$ cat src/rtl/mult_useq_rc.sv
// mult_useq_rc: unsigned shift-add multiplier retiring one partial product per
// cycle, with an optional mod-3 residue check of the finished accumulator.
module mult_useq_rc #(
  parameter int WIDTH    = 4,
  parameter int CHECK_EN = 1
) (
  input  logic               clk,
  input  logic               rst_n,
  input  logic               in_valid,
  output logic               in_ready,
  input  logic [WIDTH-1:0]   a,
  input  logic [WIDTH-1:0]   b,
  input  logic               inj,
  output logic               out_valid,
  input  logic               out_ready,
  output logic [2*WIDTH-1:0] product,
  output logic               fault,
  output logic [7:0]         fault_cnt
);

  localparam int PW     = 2 * WIDTH;
  localparam int STEP_W = (WIDTH > 2) ? $clog2(WIDTH) : 1;
  localparam logic [STEP_W-1:0] LAST_STEP = STEP_W'(WIDTH - 1);

  typedef enum logic [1:0] {
    IDLE  = 2'd0,
    RUN   = 2'd1,
    CHECK = 2'd2,
    DONE  = 2'd3
  } state_t;

  state_t            state_q, state_d;
  logic [WIDTH-1:0]  a_q, a_d;
  logic [WIDTH-1:0]  b_q, b_d;
  logic [PW-1:0]     acc_q, acc_d;
  logic [STEP_W-1:0] step_q, step_d;
  logic              fault_q, fault_d;
  logic [7:0]        fault_cnt_q, fault_cnt_d;

  logic              b_bit;
  logic [PW-1:0]     addend;
  logic [PW-1:0]     acc_sum;
  logic [1:0]        res_a;
  logic [1:0]        res_b;
  logic [1:0]        res_ab;
  logic [1:0]        res_acc;

  function automatic logic [1:0] mod3_add(input logic [1:0] x, input logic [1:0] y);
    logic [2:0] s;
    s = {1'b0, x} + {1'b0, y};
    return (s >= 3'd3) ? 2'(s - 3'd3) : s[1:0];
  endfunction

  // 2^k mod 3 alternates 1,2,1,2,... so the residue is a weighted bit sum.
  function automatic logic [1:0] mod3_of(input logic [PW-1:0] v);
    logic [1:0] r;
    r = 2'd0;
    for (int i = 0; i < PW; i++) begin
      if (v[i]) r = mod3_add(r, ((i % 2) == 0) ? 2'd1 : 2'd2);
    end
    return r;
  endfunction

  always_comb begin
    res_a   = mod3_of(PW'(a_q));
    res_b   = mod3_of(PW'(b_q));
    res_acc = mod3_of(acc_q);
    if (res_a == 2'd0 || res_b == 2'd0) begin
      res_ab = 2'd0;
    end else if (res_a == res_b) begin
      res_ab = 2'd1;
    end else begin
      res_ab = 2'd2;
    end
  end

  always_comb begin
    b_bit   = |(b_q & (WIDTH'(1) << step_q));
    addend  = b_bit ? (PW'(a_q) << step_q) : '0;
    acc_sum = acc_q + addend;
  end

  always_comb begin
    state_d     = state_q;
    a_d         = a_q;
    b_d         = b_q;
    acc_d       = acc_q;
    step_d      = step_q;
    fault_d     = fault_q;
    fault_cnt_d = fault_cnt_q;
    in_ready    = 1'b0;
    out_valid   = 1'b0;

    case (state_q)
      IDLE: begin
        in_ready = 1'b1;
        if (in_valid) begin
          a_d     = a;
          b_d     = b;
          acc_d   = '0;
          step_d  = '0;
          fault_d = 1'b0;
          state_d = RUN;
        end
      end
      RUN: begin
        acc_d  = {acc_sum[PW-1:1], acc_sum[0] ^ inj};
        step_d = step_q + 1'b1;
        if (step_q == LAST_STEP) begin
          step_d  = '0;
          state_d = (CHECK_EN != 0) ? CHECK : DONE;
        end
      end
      CHECK: begin
        fault_d = (CHECK_EN != 0) && (res_ab != res_acc);
        state_d = DONE;
      end
      DONE: begin
        out_valid = 1'b1;
        if (out_ready) begin
          if (fault_q && fault_cnt_q != 8'hFF) fault_cnt_d = fault_cnt_q + 8'd1;
          state_d = IDLE;
        end
      end
      default: state_d = IDLE;
    endcase
  end

  always_ff @(posedge clk or negedge rst_n) begin
    if (!rst_n) begin
      state_q     <= IDLE;
      a_q         <= '0;
      b_q         <= '0;
      acc_q       <= '0;
      step_q      <= '0;
      fault_q     <= 1'b0;
      fault_cnt_q <= 8'd0;
    end else begin
      state_q     <= state_d;
      a_q         <= a_d;
      b_q         <= b_d;
      acc_q       <= acc_d;
      step_q      <= step_d;
      fault_q     <= fault_d;
      fault_cnt_q <= fault_cnt_d;
    end
  end

  assign product   = acc_q;
  assign fault     = (CHECK_EN != 0) && fault_q && (state_q == DONE);
  assign fault_cnt = fault_cnt_q;

endmodule

$ cat config.mk
export PLATFORM = ihp-sg13g2
export DESIGN_NAME = mult_useq_rc
export DESIGN_NICKNAME = d
export VERILOG_FILES = /design/src/rtl/mult_useq_rc.sv
export SDC_FILE = /design/constraint.sdc
export NUM_CORES = 1
export LEC_CHECK = 0
export BUFFER_PORTS_ARGS = -buffer_cell sg13g2_buf_1
export CAP_MARGIN = 20
export CORE_ASPECT_RATIO = 1.4
export CORE_MARGIN = 24
export CORE_UTILIZATION = 51
export CTS_BUF_LIST = sg13g2_buf_16
export DETAILED_ROUTE_END_ITERATION = 10
export GPL_TIMING_DRIVEN = 0
export PLACE_DENSITY = 0.71
export SLEW_MARGIN = 20
export SYNTH_ARGS = -nofsm -noshare
export SYNTH_HDL_FRONTEND = slang
export SYNTH_SLANG_ARGS = --single-unit
$ cat constraint.sdc
create_clock -name clk -period 4.75 [get_ports clk]
set_input_delay 0.2375 -clock clk [delete_from_list [all_inputs] [get_ports clk]]
set_output_delay 0.2375 -clock clk [all_outputs]
set_load 0.03 [all_outputs]
Word-level counts from Yosys, hierarchy flattened

Cells that the tools add are included.

Reductions and logical operators: 14
Magnitude comparators: 13
$add $sub $neg: 29
Eq/ne operators: 10
Bitwise gates (word level): 2
Div/mod/pow operators: 0
Multipliers: 0
Multiplexer cells: 45
Shift operators: 2

Operators with widths:

| kind                                                                  | number |
|---|---|
| 2-bit 2-to-1 mux                                                      | 33 |
| 3-bit by 2-bit >= comparator with 1-bit output, second input constant | 13 |
| 2-bit subtractor, second input constant                               | 13 |
| 8-bit 2-to-1 mux                                                      | 2 |
| 8-bit one-hot mux with 2 select lines                                 | 1 |
| 2-bit by 1-bit adder with 3-bit output, second input constant         | 5 |
| 2-bit by 2-bit adder with 3-bit output, second input constant         | 5 |
| 1-bit by 2-bit adder with 3-bit output, second input constant         | 3 |
| 8-bit by 1-bit adder with 8-bit output, second input constant         | 1 |
| 8-bit adder                                                           | 1 |
| 8-bit inequality test, second input constant                          | 1 |
| 2-bit one-hot mux with 4 select lines                                 | 1 |
| 4-bit by 2-bit left shift with 8-bit output                           | 1 |
| 2-bit == test, second input constant                                  | 3 |
| 2-bit zero test                                                       | 3 |
| 1-bit 2-to-1 mux                                                      | 6 |
| 2-bit inequality test, second input constant                          | 3 |
| 2-bit AND reduction                                                   | 3 |
| 3-bit AND reduction                                                   | 2 |
| 4-bit bitwise AND                                                     | 1 |
| 2-bit one-hot mux with 2 select lines                                 | 1 |
| 2-bit nonzero test                                                    | 2 |
| 4-bit OR reduction                                                    | 1 |
| 1-bit by 2-bit left shift with 4-bit output, first input constant     | 1 |
| 8 further kinds                                                       | 9 |

Memories kept: 0
Register bits after elaboration: 29
Bits in read-only memories: 0
Output and inout bits: 19
Latch bits: 0
Bits in writable memories: 0

Logic depth before layout (Yosys ltp)

Gate-level depths: netlist of run 1.

Depth after elaboration: 31
Gate-level depth with buffers: 11
Gate-level depth less buffers: 9

Least setup slack after synthesis of run 1

Ideal clock, no wire load.

Path kind: register to register
From: register acc_q[0] (netlist: product[0])
To: register fault_q
Period minus slack after synthesis: 1.607 ns
Data required time: 4.625 ns
Cell stages (with the launch flop): 11
Slack: 3.143 ns
Arrival time: 1.482 ns
Cell sequence: dfrbpq_1 -> buf_8 -> nor2b_1 -> a221oi_1 -> o21ai_1 -> a221oi_1 -> nand3_1 -> mux2_1 -> mux2_1 -> nor3_1 -> nor4_2

Longest elaborated chain between the ends: 31
Elaborated cells between the ends (all ways): 38
Classes of those cells: 14 x add/sub; 7 x order compare; 1 x eq/ne; 16 x mux

RTL lines:

| what                                                                               | line | RTL |
|---|---|---|
| start: declaration                                                                 | 35   | `logic [PW-1:0] acc_q, acc_d;` |
| start signal: assignment                                                           | 134  | `acc_q <= '0;` |
| start signal: assignment                                                           | 142  | `acc_q <= acc_d;` |
| 1-bit 2-to-1 mux (*)                                                               | 59   | `if (v[i]) r = mod3_add(r, ((i % 2) == 0) ? 2'd1 : 2'd2);` |
| 1-bit by 2-bit adder with 3-bit output                                             | 50   | `s = {1'b0, x} + {1'b0, y};` |
| 3-bit by 2-bit >= comparator with 1-bit output or 2-bit subtractor (tied branches) | 51   | `return (s >= 3'd3) ? 2'(s - 3'd3) : s[1:0];` |
| 2-bit 2-to-1 mux                                                                   | 51   |  |
| 2-bit 2-to-1 mux (*)                                                               | 59   |  |
| 2-bit by 1-bit adder with 3-bit output                                             | 50   |  |
| 3-bit by 2-bit >= comparator with 1-bit output or 2-bit subtractor (tied branches) | 51   |  |
| 2-bit 2-to-1 mux                                                                   | 51   |  |
| [15 not listed]                                                                    | --   |  |
| 2-bit 2-to-1 mux                                                                   | 51   |  |
| 2-bit 2-to-1 mux (*)                                                               | 59   |  |
| 2-bit by 2-bit adder with 3-bit output                                             | 50   |  |
| 3-bit by 2-bit >= comparator with 1-bit output or 2-bit subtractor (tied branches) | 51   |  |
| 2-bit 2-to-1 mux                                                                   | 51   |  |
| 2-bit 2-to-1 mux (*)                                                               | 59   |  |
| 2-bit inequality test (*)                                                          | 115  | `fault_d = (CHECK_EN != 0) && (res_ab != res_acc);` |
| 1-bit one-hot mux with 2 select lines (*)                                          | 94   | `case (state_q)` |
| end signal: assignment                                                             | 144  | `fault_q <= fault_d;` |
| end: declaration                                                                   | 37   | `logic fault_q, fault_d;` |

Every way passes the cells marked *; elsewhere a longest branch is shown, timed or not.
A chain may end at the register's enable or synchronous reset.

Final worst setup path of run 1

Same ends and word-level chain as after synthesis.

==> results of run 1 <==
## flip-flops by register name (all words and copies together), names as in the netlist
signal and flops:
a_q 4, product 8, step_q 2, fault_cnt 8, fault_q 1, b_q 4, state_q 2
## final cells by class
cell class	instances	area share
plain buffers	19	0.0516
clock buffers	9	0.0763
flip-flops and latches	29	0.266
inverters	6	0.00747
multi-input cells	260	0.524
repair buffers	53	0.0719
clock inverters	3	0.00305
## through the flow
step	area (µm²)	hold slack, ns	std cells	power (mW)
finish	5350	0.254	379	1.75
global route	5350	0.237	379	1.87
floorplan	4540	0.310	314	1.18
global placement	4760	0.281	345	1.33
CTS	5350	0.240	379	1.76
detailed placement	4920	0.287	367	1.38
## per-layer routing
layer   routed length (µm)  vias up
Metal4                 528        0
Metal3                3400       82
Metal2                5290     1050
Metal5                   0        -
Metal1                   -     1255
## cell usage after synthesis (all sizes together)
master,instances,share of area
nand3,17,0.034
nor4,2,0.0072
a21o,7,0.020
buf,19,0.061
nand4,5,0.012
nand2,21,0.034
or4,2,0.0064
or2,4,0.0080
a22oi,12,0.029
a221oi,4,0.013
xor2,4,0.013
nor2b,15,0.031
mux2,29,0.12
xnor2,12,0.038
nor2,31,0.050
and3,3,0.0084
nand2b,13,0.026
a21oi,21,0.044
inv,6,0.0088
and4,2,0.0064
nor3,8,0.016
and2,19,0.038
nand3b,10,0.028
or3,1,0.0028
dfrbpq,29,0.31
o21ai,18,0.036
## worst max-delay path: stages (launching register included)
cell and delay (ns):
dfrbpq_1 0.26, buf_8 0.12, buf_1 0.17, xnor2_1 0.15, mux2_1 0.14, mux2_1 0.12
a221oi_1 0.21, nand3_1 0.15, mux2_1 0.14, mux2_1 0.14, and4_1 0.11, nor4_2 0.09
## cells by family (layout without fill, tap and decap cells)
kind of cell,Yosys count,count (layout),synth area share
buffers and inverters,25,90,0.0696
muxes,29,29,0.116
and+or+nand+nor,153,153,0.308
xor gates and xnor gates,16,16,0.0512
AOI/OAI and AO/OA,62,62,0.141
DFF,29,29,0.313
## how the worst max path moves through the flow
stage | to | start | slack, ns | cells after the start
floorplan | fault_q$_DFFE_PN0P_ | product[0]$_DFFE_PN0P_ | 3.14 | 10
global placement | product[7]$_DFFE_PN0P_ | step_q[1]$_DFFE_PN0P_ | 3.06 | 10
detailed placement | fault_q$_DFFE_PN0P_ | product[0]$_DFFE_PN0P_ | 2.84 | 11
CTS | fault_q$_DFFE_PN0P_ | product[0]$_DFFE_PN0P_ | 2.84 | 11
global route | fault_q$_DFFE_PN0P_ | product[0]$_DFFE_PN0P_ | 2.67 | 11
finish | fault_q$_DFFE_PN0P_ | product[0]$_DFFE_PN0P_ | 2.81 | 11
## power breakdown
part | internal, mW | total (mW) | switching [mW]
clock network | 0.276 | 0.371 | 0.0950
registers | 0.456 | 0.502 | 0.0460
logic | 0.415 | 0.879 | 0.464
total | 1.15 | 1.75 | 0.605
==> run_results.csv, run 1 <==
group,metric,value,unit
sta,rsz0062_at_grt,"no",
global_routing,antenna_found_initial,0,
placed_design,dp_hpwl,7.36,mm
critical_path,reg2reg_from,"product[0]$_DFFE_PN0P_",
cells_and_area,antennaDiodeCount,0,
sta,hold_violations,0,
cells_and_area,final_common_cell,"buf_1",
placed_design,port_buffers,31,
worst_hold_path,hold_path_startpoint,"out_ready",
critical_path,start_kind,"flop",
clock_tree,hold_buffers,0,
die,taps,0,
placed_design,place.gp.congestion,0.478,
die,rows,28,
power_and_ir_drop,powerDensity,328,nW/µm²
critical_path,crit_arrival,1.96,ns
sta,slew_headroom,0.877,
sta,tightest_slew,0.307,ns
clock_tree,clockBufferDepth,2,
sta,setup_viol,0,
clock_tree,h-tree-depth,3,
worst_hold_path,hold_class,"in2reg",
critical_path,r2r_cells,11,
cells_and_area,n_fill_cell,450,
drt,drt_first_pass_iters,4,
drt,drt-wirelength-per-cell,24.3,µm
cells_and_area,layout-drive-gt1-share,0.0818,
power_and_ir_drop,power.leakage,228,nW
cells_and_area,nets,391,
yosys,syn_area,4540,µm²
sta,fin_skew,0.00603,ns
yosys,syn_inst,314,
global_routing,busiest_layer,"Metal2",
clock_tree,numCtsBuffers,9,
critical_path,crit_required,4.77,ns
global_routing,metal3_usage,0.0826,
job,drv_cap,0,
yosys,ys_seq_elements,29,
cells_and_area,final_core_util,0.634,
yosys,seq_area_frac_synth,0.313,
die,fp.dieH,160,µm
global_routing,grt_max_degree,9,
power_and_ir_drop,peakVddDrop,0.00327,V
clock_tree,postCtsResizedCells,0,
sta,drv_fanout,0,
critical_path,path_max_fanout,8,
drt,post_drt_via_cell_ratio,6.30,
clock_tree,cts_setup_buffers,0,
clock_tree,clock_sinks,29,
drt,ant_nets,0,
critical_path,endpoint_kind,"flop",
yosys,yosysUniqueCellTypes,37,
sta,worst_slack,2.81,ns
global_routing,grt_pass1_vias,2278,
clock_tree,cts_root_buf,"buf_16",
critical_path,rrSetupSlack,2.81,ns
critical_path,r2r_end,"fault_q$_DFFE_PN0P_",
sta,fmax,515,MHz
die,start_util,0.538,
worst_hold_path,holdPathStages,2,
global_routing,use_metal2,0.192,
placed_design,dp_worst_setup_slack,2.84,ns
die,core,8430,µm²
clock_tree,cts.reportedPaths.clkPinSlew,0.02,ns
critical_path,critical_path_class,"reg2reg",
cells_and_area,layout_common_cells,"buf_1, nor2_1, dfrbpq_1",
cells_and_area,synthToLayoutAreaGrowth,17.8,%
clock_tree,clk_latency,0.16,ns
yosys,syn-num-nets,327,
yosys,synth_area_per_cell,14.5,µm²
sta,fin_crit_sh,0.409,
cells_and_area,regArea,1420,µm²
global_routing,grt-ovfl-total,0,
clock_tree,cts_tree,"done",
global_routing,grt_pass1_wl,15.0,mm
run_status,status,"finished clean",
sta,totalNegativeSetupSlack,0,ns
sta,fin_crit,1.94,ns
sta,finalMaxSlewViolations,0,
drt,vias,2387,
global_routing,metal4_usage,0,
drt,wl,9.22,mm
die,die_w,128,µm
drt,drtIter0Drc,306,
cells_and_area,multiInputGateArea,2800,µm²
die,die_area,20400,µm²
die,io_pins,32,
yosys,yosysWarningCount,1,
drt,drc_errors,0,
worst_hold_path,worstHoldEndpoint,"state_q[1]$_DFFE_PN0P_",
global_routing,grt_usage,0.0660,
(Power assumes the default switching activity.)
==> inputs of run 2 (changes only) <==
--- a/config.mk
+++ b/config.mk
@@ -13,7 +13,7 @@
 export CTS_BUF_LIST = sg13g2_buf_16
 export DETAILED_ROUTE_END_ITERATION = 10
 export GPL_TIMING_DRIVEN = 0
-export PLACE_DENSITY = 0.71
+export PLACE_DENSITY = 0.74
 export SLEW_MARGIN = 20
 export SYNTH_ARGS = -nofsm -noshare
 export SYNTH_HDL_FRONTEND = slang
==> constraint.sdc (replaced) <==
create_clock -name clk -period 1.7 [get_ports clk]
set_input_delay 0.085 -clock clk [delete_from_list [all_inputs] [get_ports clk]]
set_output_delay 0.085 -clock clk [all_outputs]
set_load 0.03 [all_outputs]
==> run_results.csv, run 2 (synthesis gave the netlist of run 1 again) <==
group,metric,value,unit
cells_and_area,layout-drive-gt1-share,0.145,
global_routing,grt_max_degree,9,
cells_and_area,synthToLayoutAreaGrowth,27.9,%
sta,rsz0062_at_grt,"yes",
placed_design,dpl_cell_area,4930,µm²
cells_and_area,final_area,5800,µm²
critical_path,cp_top_family,"compound AO/OA/AOI/OAI gates",
clock_tree,numCtsBuffers,9,
drt,ant_nets,0,
sta,hold_violations,0,
sta,setup_viol,0,
sta,tightest_slew,0.285,ns
drt,post_drt_via_cell_ratio,6.44,
sta,totalNegativeSetupSlack,0,ns
sta,fin_skew,0.0100,ns
critical_path,cpMaxStageDelayCell,"or4_1",
critical_path,rrSetupSlack,0.008,ns
placed_design,dp.cells,368,
drt,vias,2665,
power_and_ir_drop,power.leakage,207,nW
critical_path,path_cells,"buf_8, buf_2, a21oi_2, o21ai_1, a22oi_1, buf_2, o21ai_1, nand4_1, buf_4, a21oi_2, or4_1, a21o_1, mux2_1",
critical_path,endpoint_kind,"flop",
power_and_ir_drop,peakVddDrop,0.00879,V
clock_tree,cts_tree,"done",
sta,finalMaxSlewViolations,0,
sta,holdWs,0.115,ns
drt,metal4_length,652,µm
die,fp.dieH,160,µm
global_routing,antenna_found_initial,0,
run_status,status,"finished clean",
sta,slew_headroom,0.887,
power_and_ir_drop,powerDensity,909,nW/µm²
critical_path,critical_path_class,"reg2reg",
sta,fin_crit_sh,0.995,
die,die_w,128,µm
critical_path,critical_path.max_stage_delay,0.20,ns
sta,fmax,591,MHz
critical_path,crit_required,1.75,ns
clock_tree,h-tree-depth,3,
drt,drtIter0Drc,251,
cells_and_area,layout_common_cells,"buf_1, mux2_1, nor2_1",
clock_tree,clock_sinks,29,
cells_and_area,nets,426,
clock_tree,clk_latency,0.17,ns
drt,drt-wirelength-per-cell,25.1,µm
cells_and_area,antennaDiodeCount,0,
critical_path,start_kind,"flop",
clock_tree,clockBufferDepth,2,
die,start_util,0.538,
sta,fin_crit,1.69,ns
drt,wl,10.4,mm
drt,drt_first_pass_iters,5,
power_and_ir_drop,power.total,5.27,mW
worst_hold_path,hold_class,"in2reg",
global_routing,grt_pass1_vias,2412,
placed_design,dp_hpwl,7.46,mm
drt,wl_metal3,3.75,mm
die,core,8430,µm²
die,rows,28,
critical_path,crit_arrival,1.74,ns
die,die_area,20400,µm²
global_routing,grt-ovfl-total,0,
global_routing,grt_usage,0.0690,
clock_tree,cts_root_buf,"buf_16",
drt,drc_errors,0,
die,taps,0,
die,io_pins,32,
global_routing,grt_pass1_wl,15.7,mm
placed_design,place.gp.congestion,0.473,
cells_and_area,final_common_cell,"buf_1",
placed_design,port_buffers,31,
drt,metal2_length,5.90,mm
clock_tree,cts.reportedPaths.clkPinSlew,0.02,ns
sta,drv_fanout,0,
cells_and_area,finalNonFillerCells,414,
job,drv_cap,0,
critical_path,path_max_fanout,8,
critical_path,path_buf_inv,4,
run 2: cell types whose count changed in the layout (fill, tap and decap cells not counted), sizes merged:
cell	delta
buf	+35
run 2: power by group:
group          switching (mW)  internal (mW)
registers               0.140           1.29
clock network           0.273          0.772
logic                    1.42           1.38
run 2: layer usage:
| layer | share of wire | vias up | GRT usage |
|---|---|---|---|
| Metal3 | 0.36 | 114 | 0.0890 |
| Metal4 | 0.063 | 5 | 0 |
| Metal2 | 0.57 | 1218 | 0.198 |
| Metal5 | 0.0066 | - | 0 |
| Metal1 | - | 1328 | - |
run 2: path summary, 6_finish.rpt:
path | depth (start not counted) | start | endpoint
setup / recovery | 13 | a_q[0]$_DFFE_PN0P_ | product[7]$_DFFE_PN0P_
hold / removal | 2 | a[1] | a_q[1]$_DFFE_PN0P_
setup reg to reg | 13 | a_q[0]$_DFFE_PN0P_ | product[7]$_DFFE_PN0P_
hold reg to reg | 1 | fault_cnt[2]$_DFFE_PN0P_ | fault_cnt[2]$_DFFE_PN0P_
max in group asynchronous | 4 | rst_n | a_q[1]$_DFFE_PN0P_
min in group asynchronous | 2 | rst_n | step_q[1]$_DFFE_PN0P_
run 2: repair_timing:
item | CTS | global route
gates resized for setup | 16 | 33
endpoints found under the setup margin | 4 | 5
setup buffers | 14 | 22
hold buffers | 0 | 0
pin swaps | 7 | 15
hold endpoints to repair | 0 | 0
run 2: area by class of cell:
| class | instances | area (µm²) |
|---|---|---|
| fillers | 432 | 2630 |
| flip-flops and latches | 29 | 1430 |
| clock inverters | 3 | 16.3 |
| clock buffers | 9 | 408 |
| inverters | 6 | 50.8 |
| repair buffers | 90 | 811 |
| multi-input cells | 260 | 2840 |
| plain buffers | 17 | 238 |
run 2: stage by stage:
| step | util | worst slack (ns) |
|---|---|---|
| after floorplan | - | 0.0930 |
| after global placement | 0.565 | -0.00130 |
| after detailed placement | 0.585 | -0.217 |
| after CTS | 0.652 | 0.00617 |
| after global routing | 0.688 | -0.0670 |
| final | 0.688 | 0.00782 |
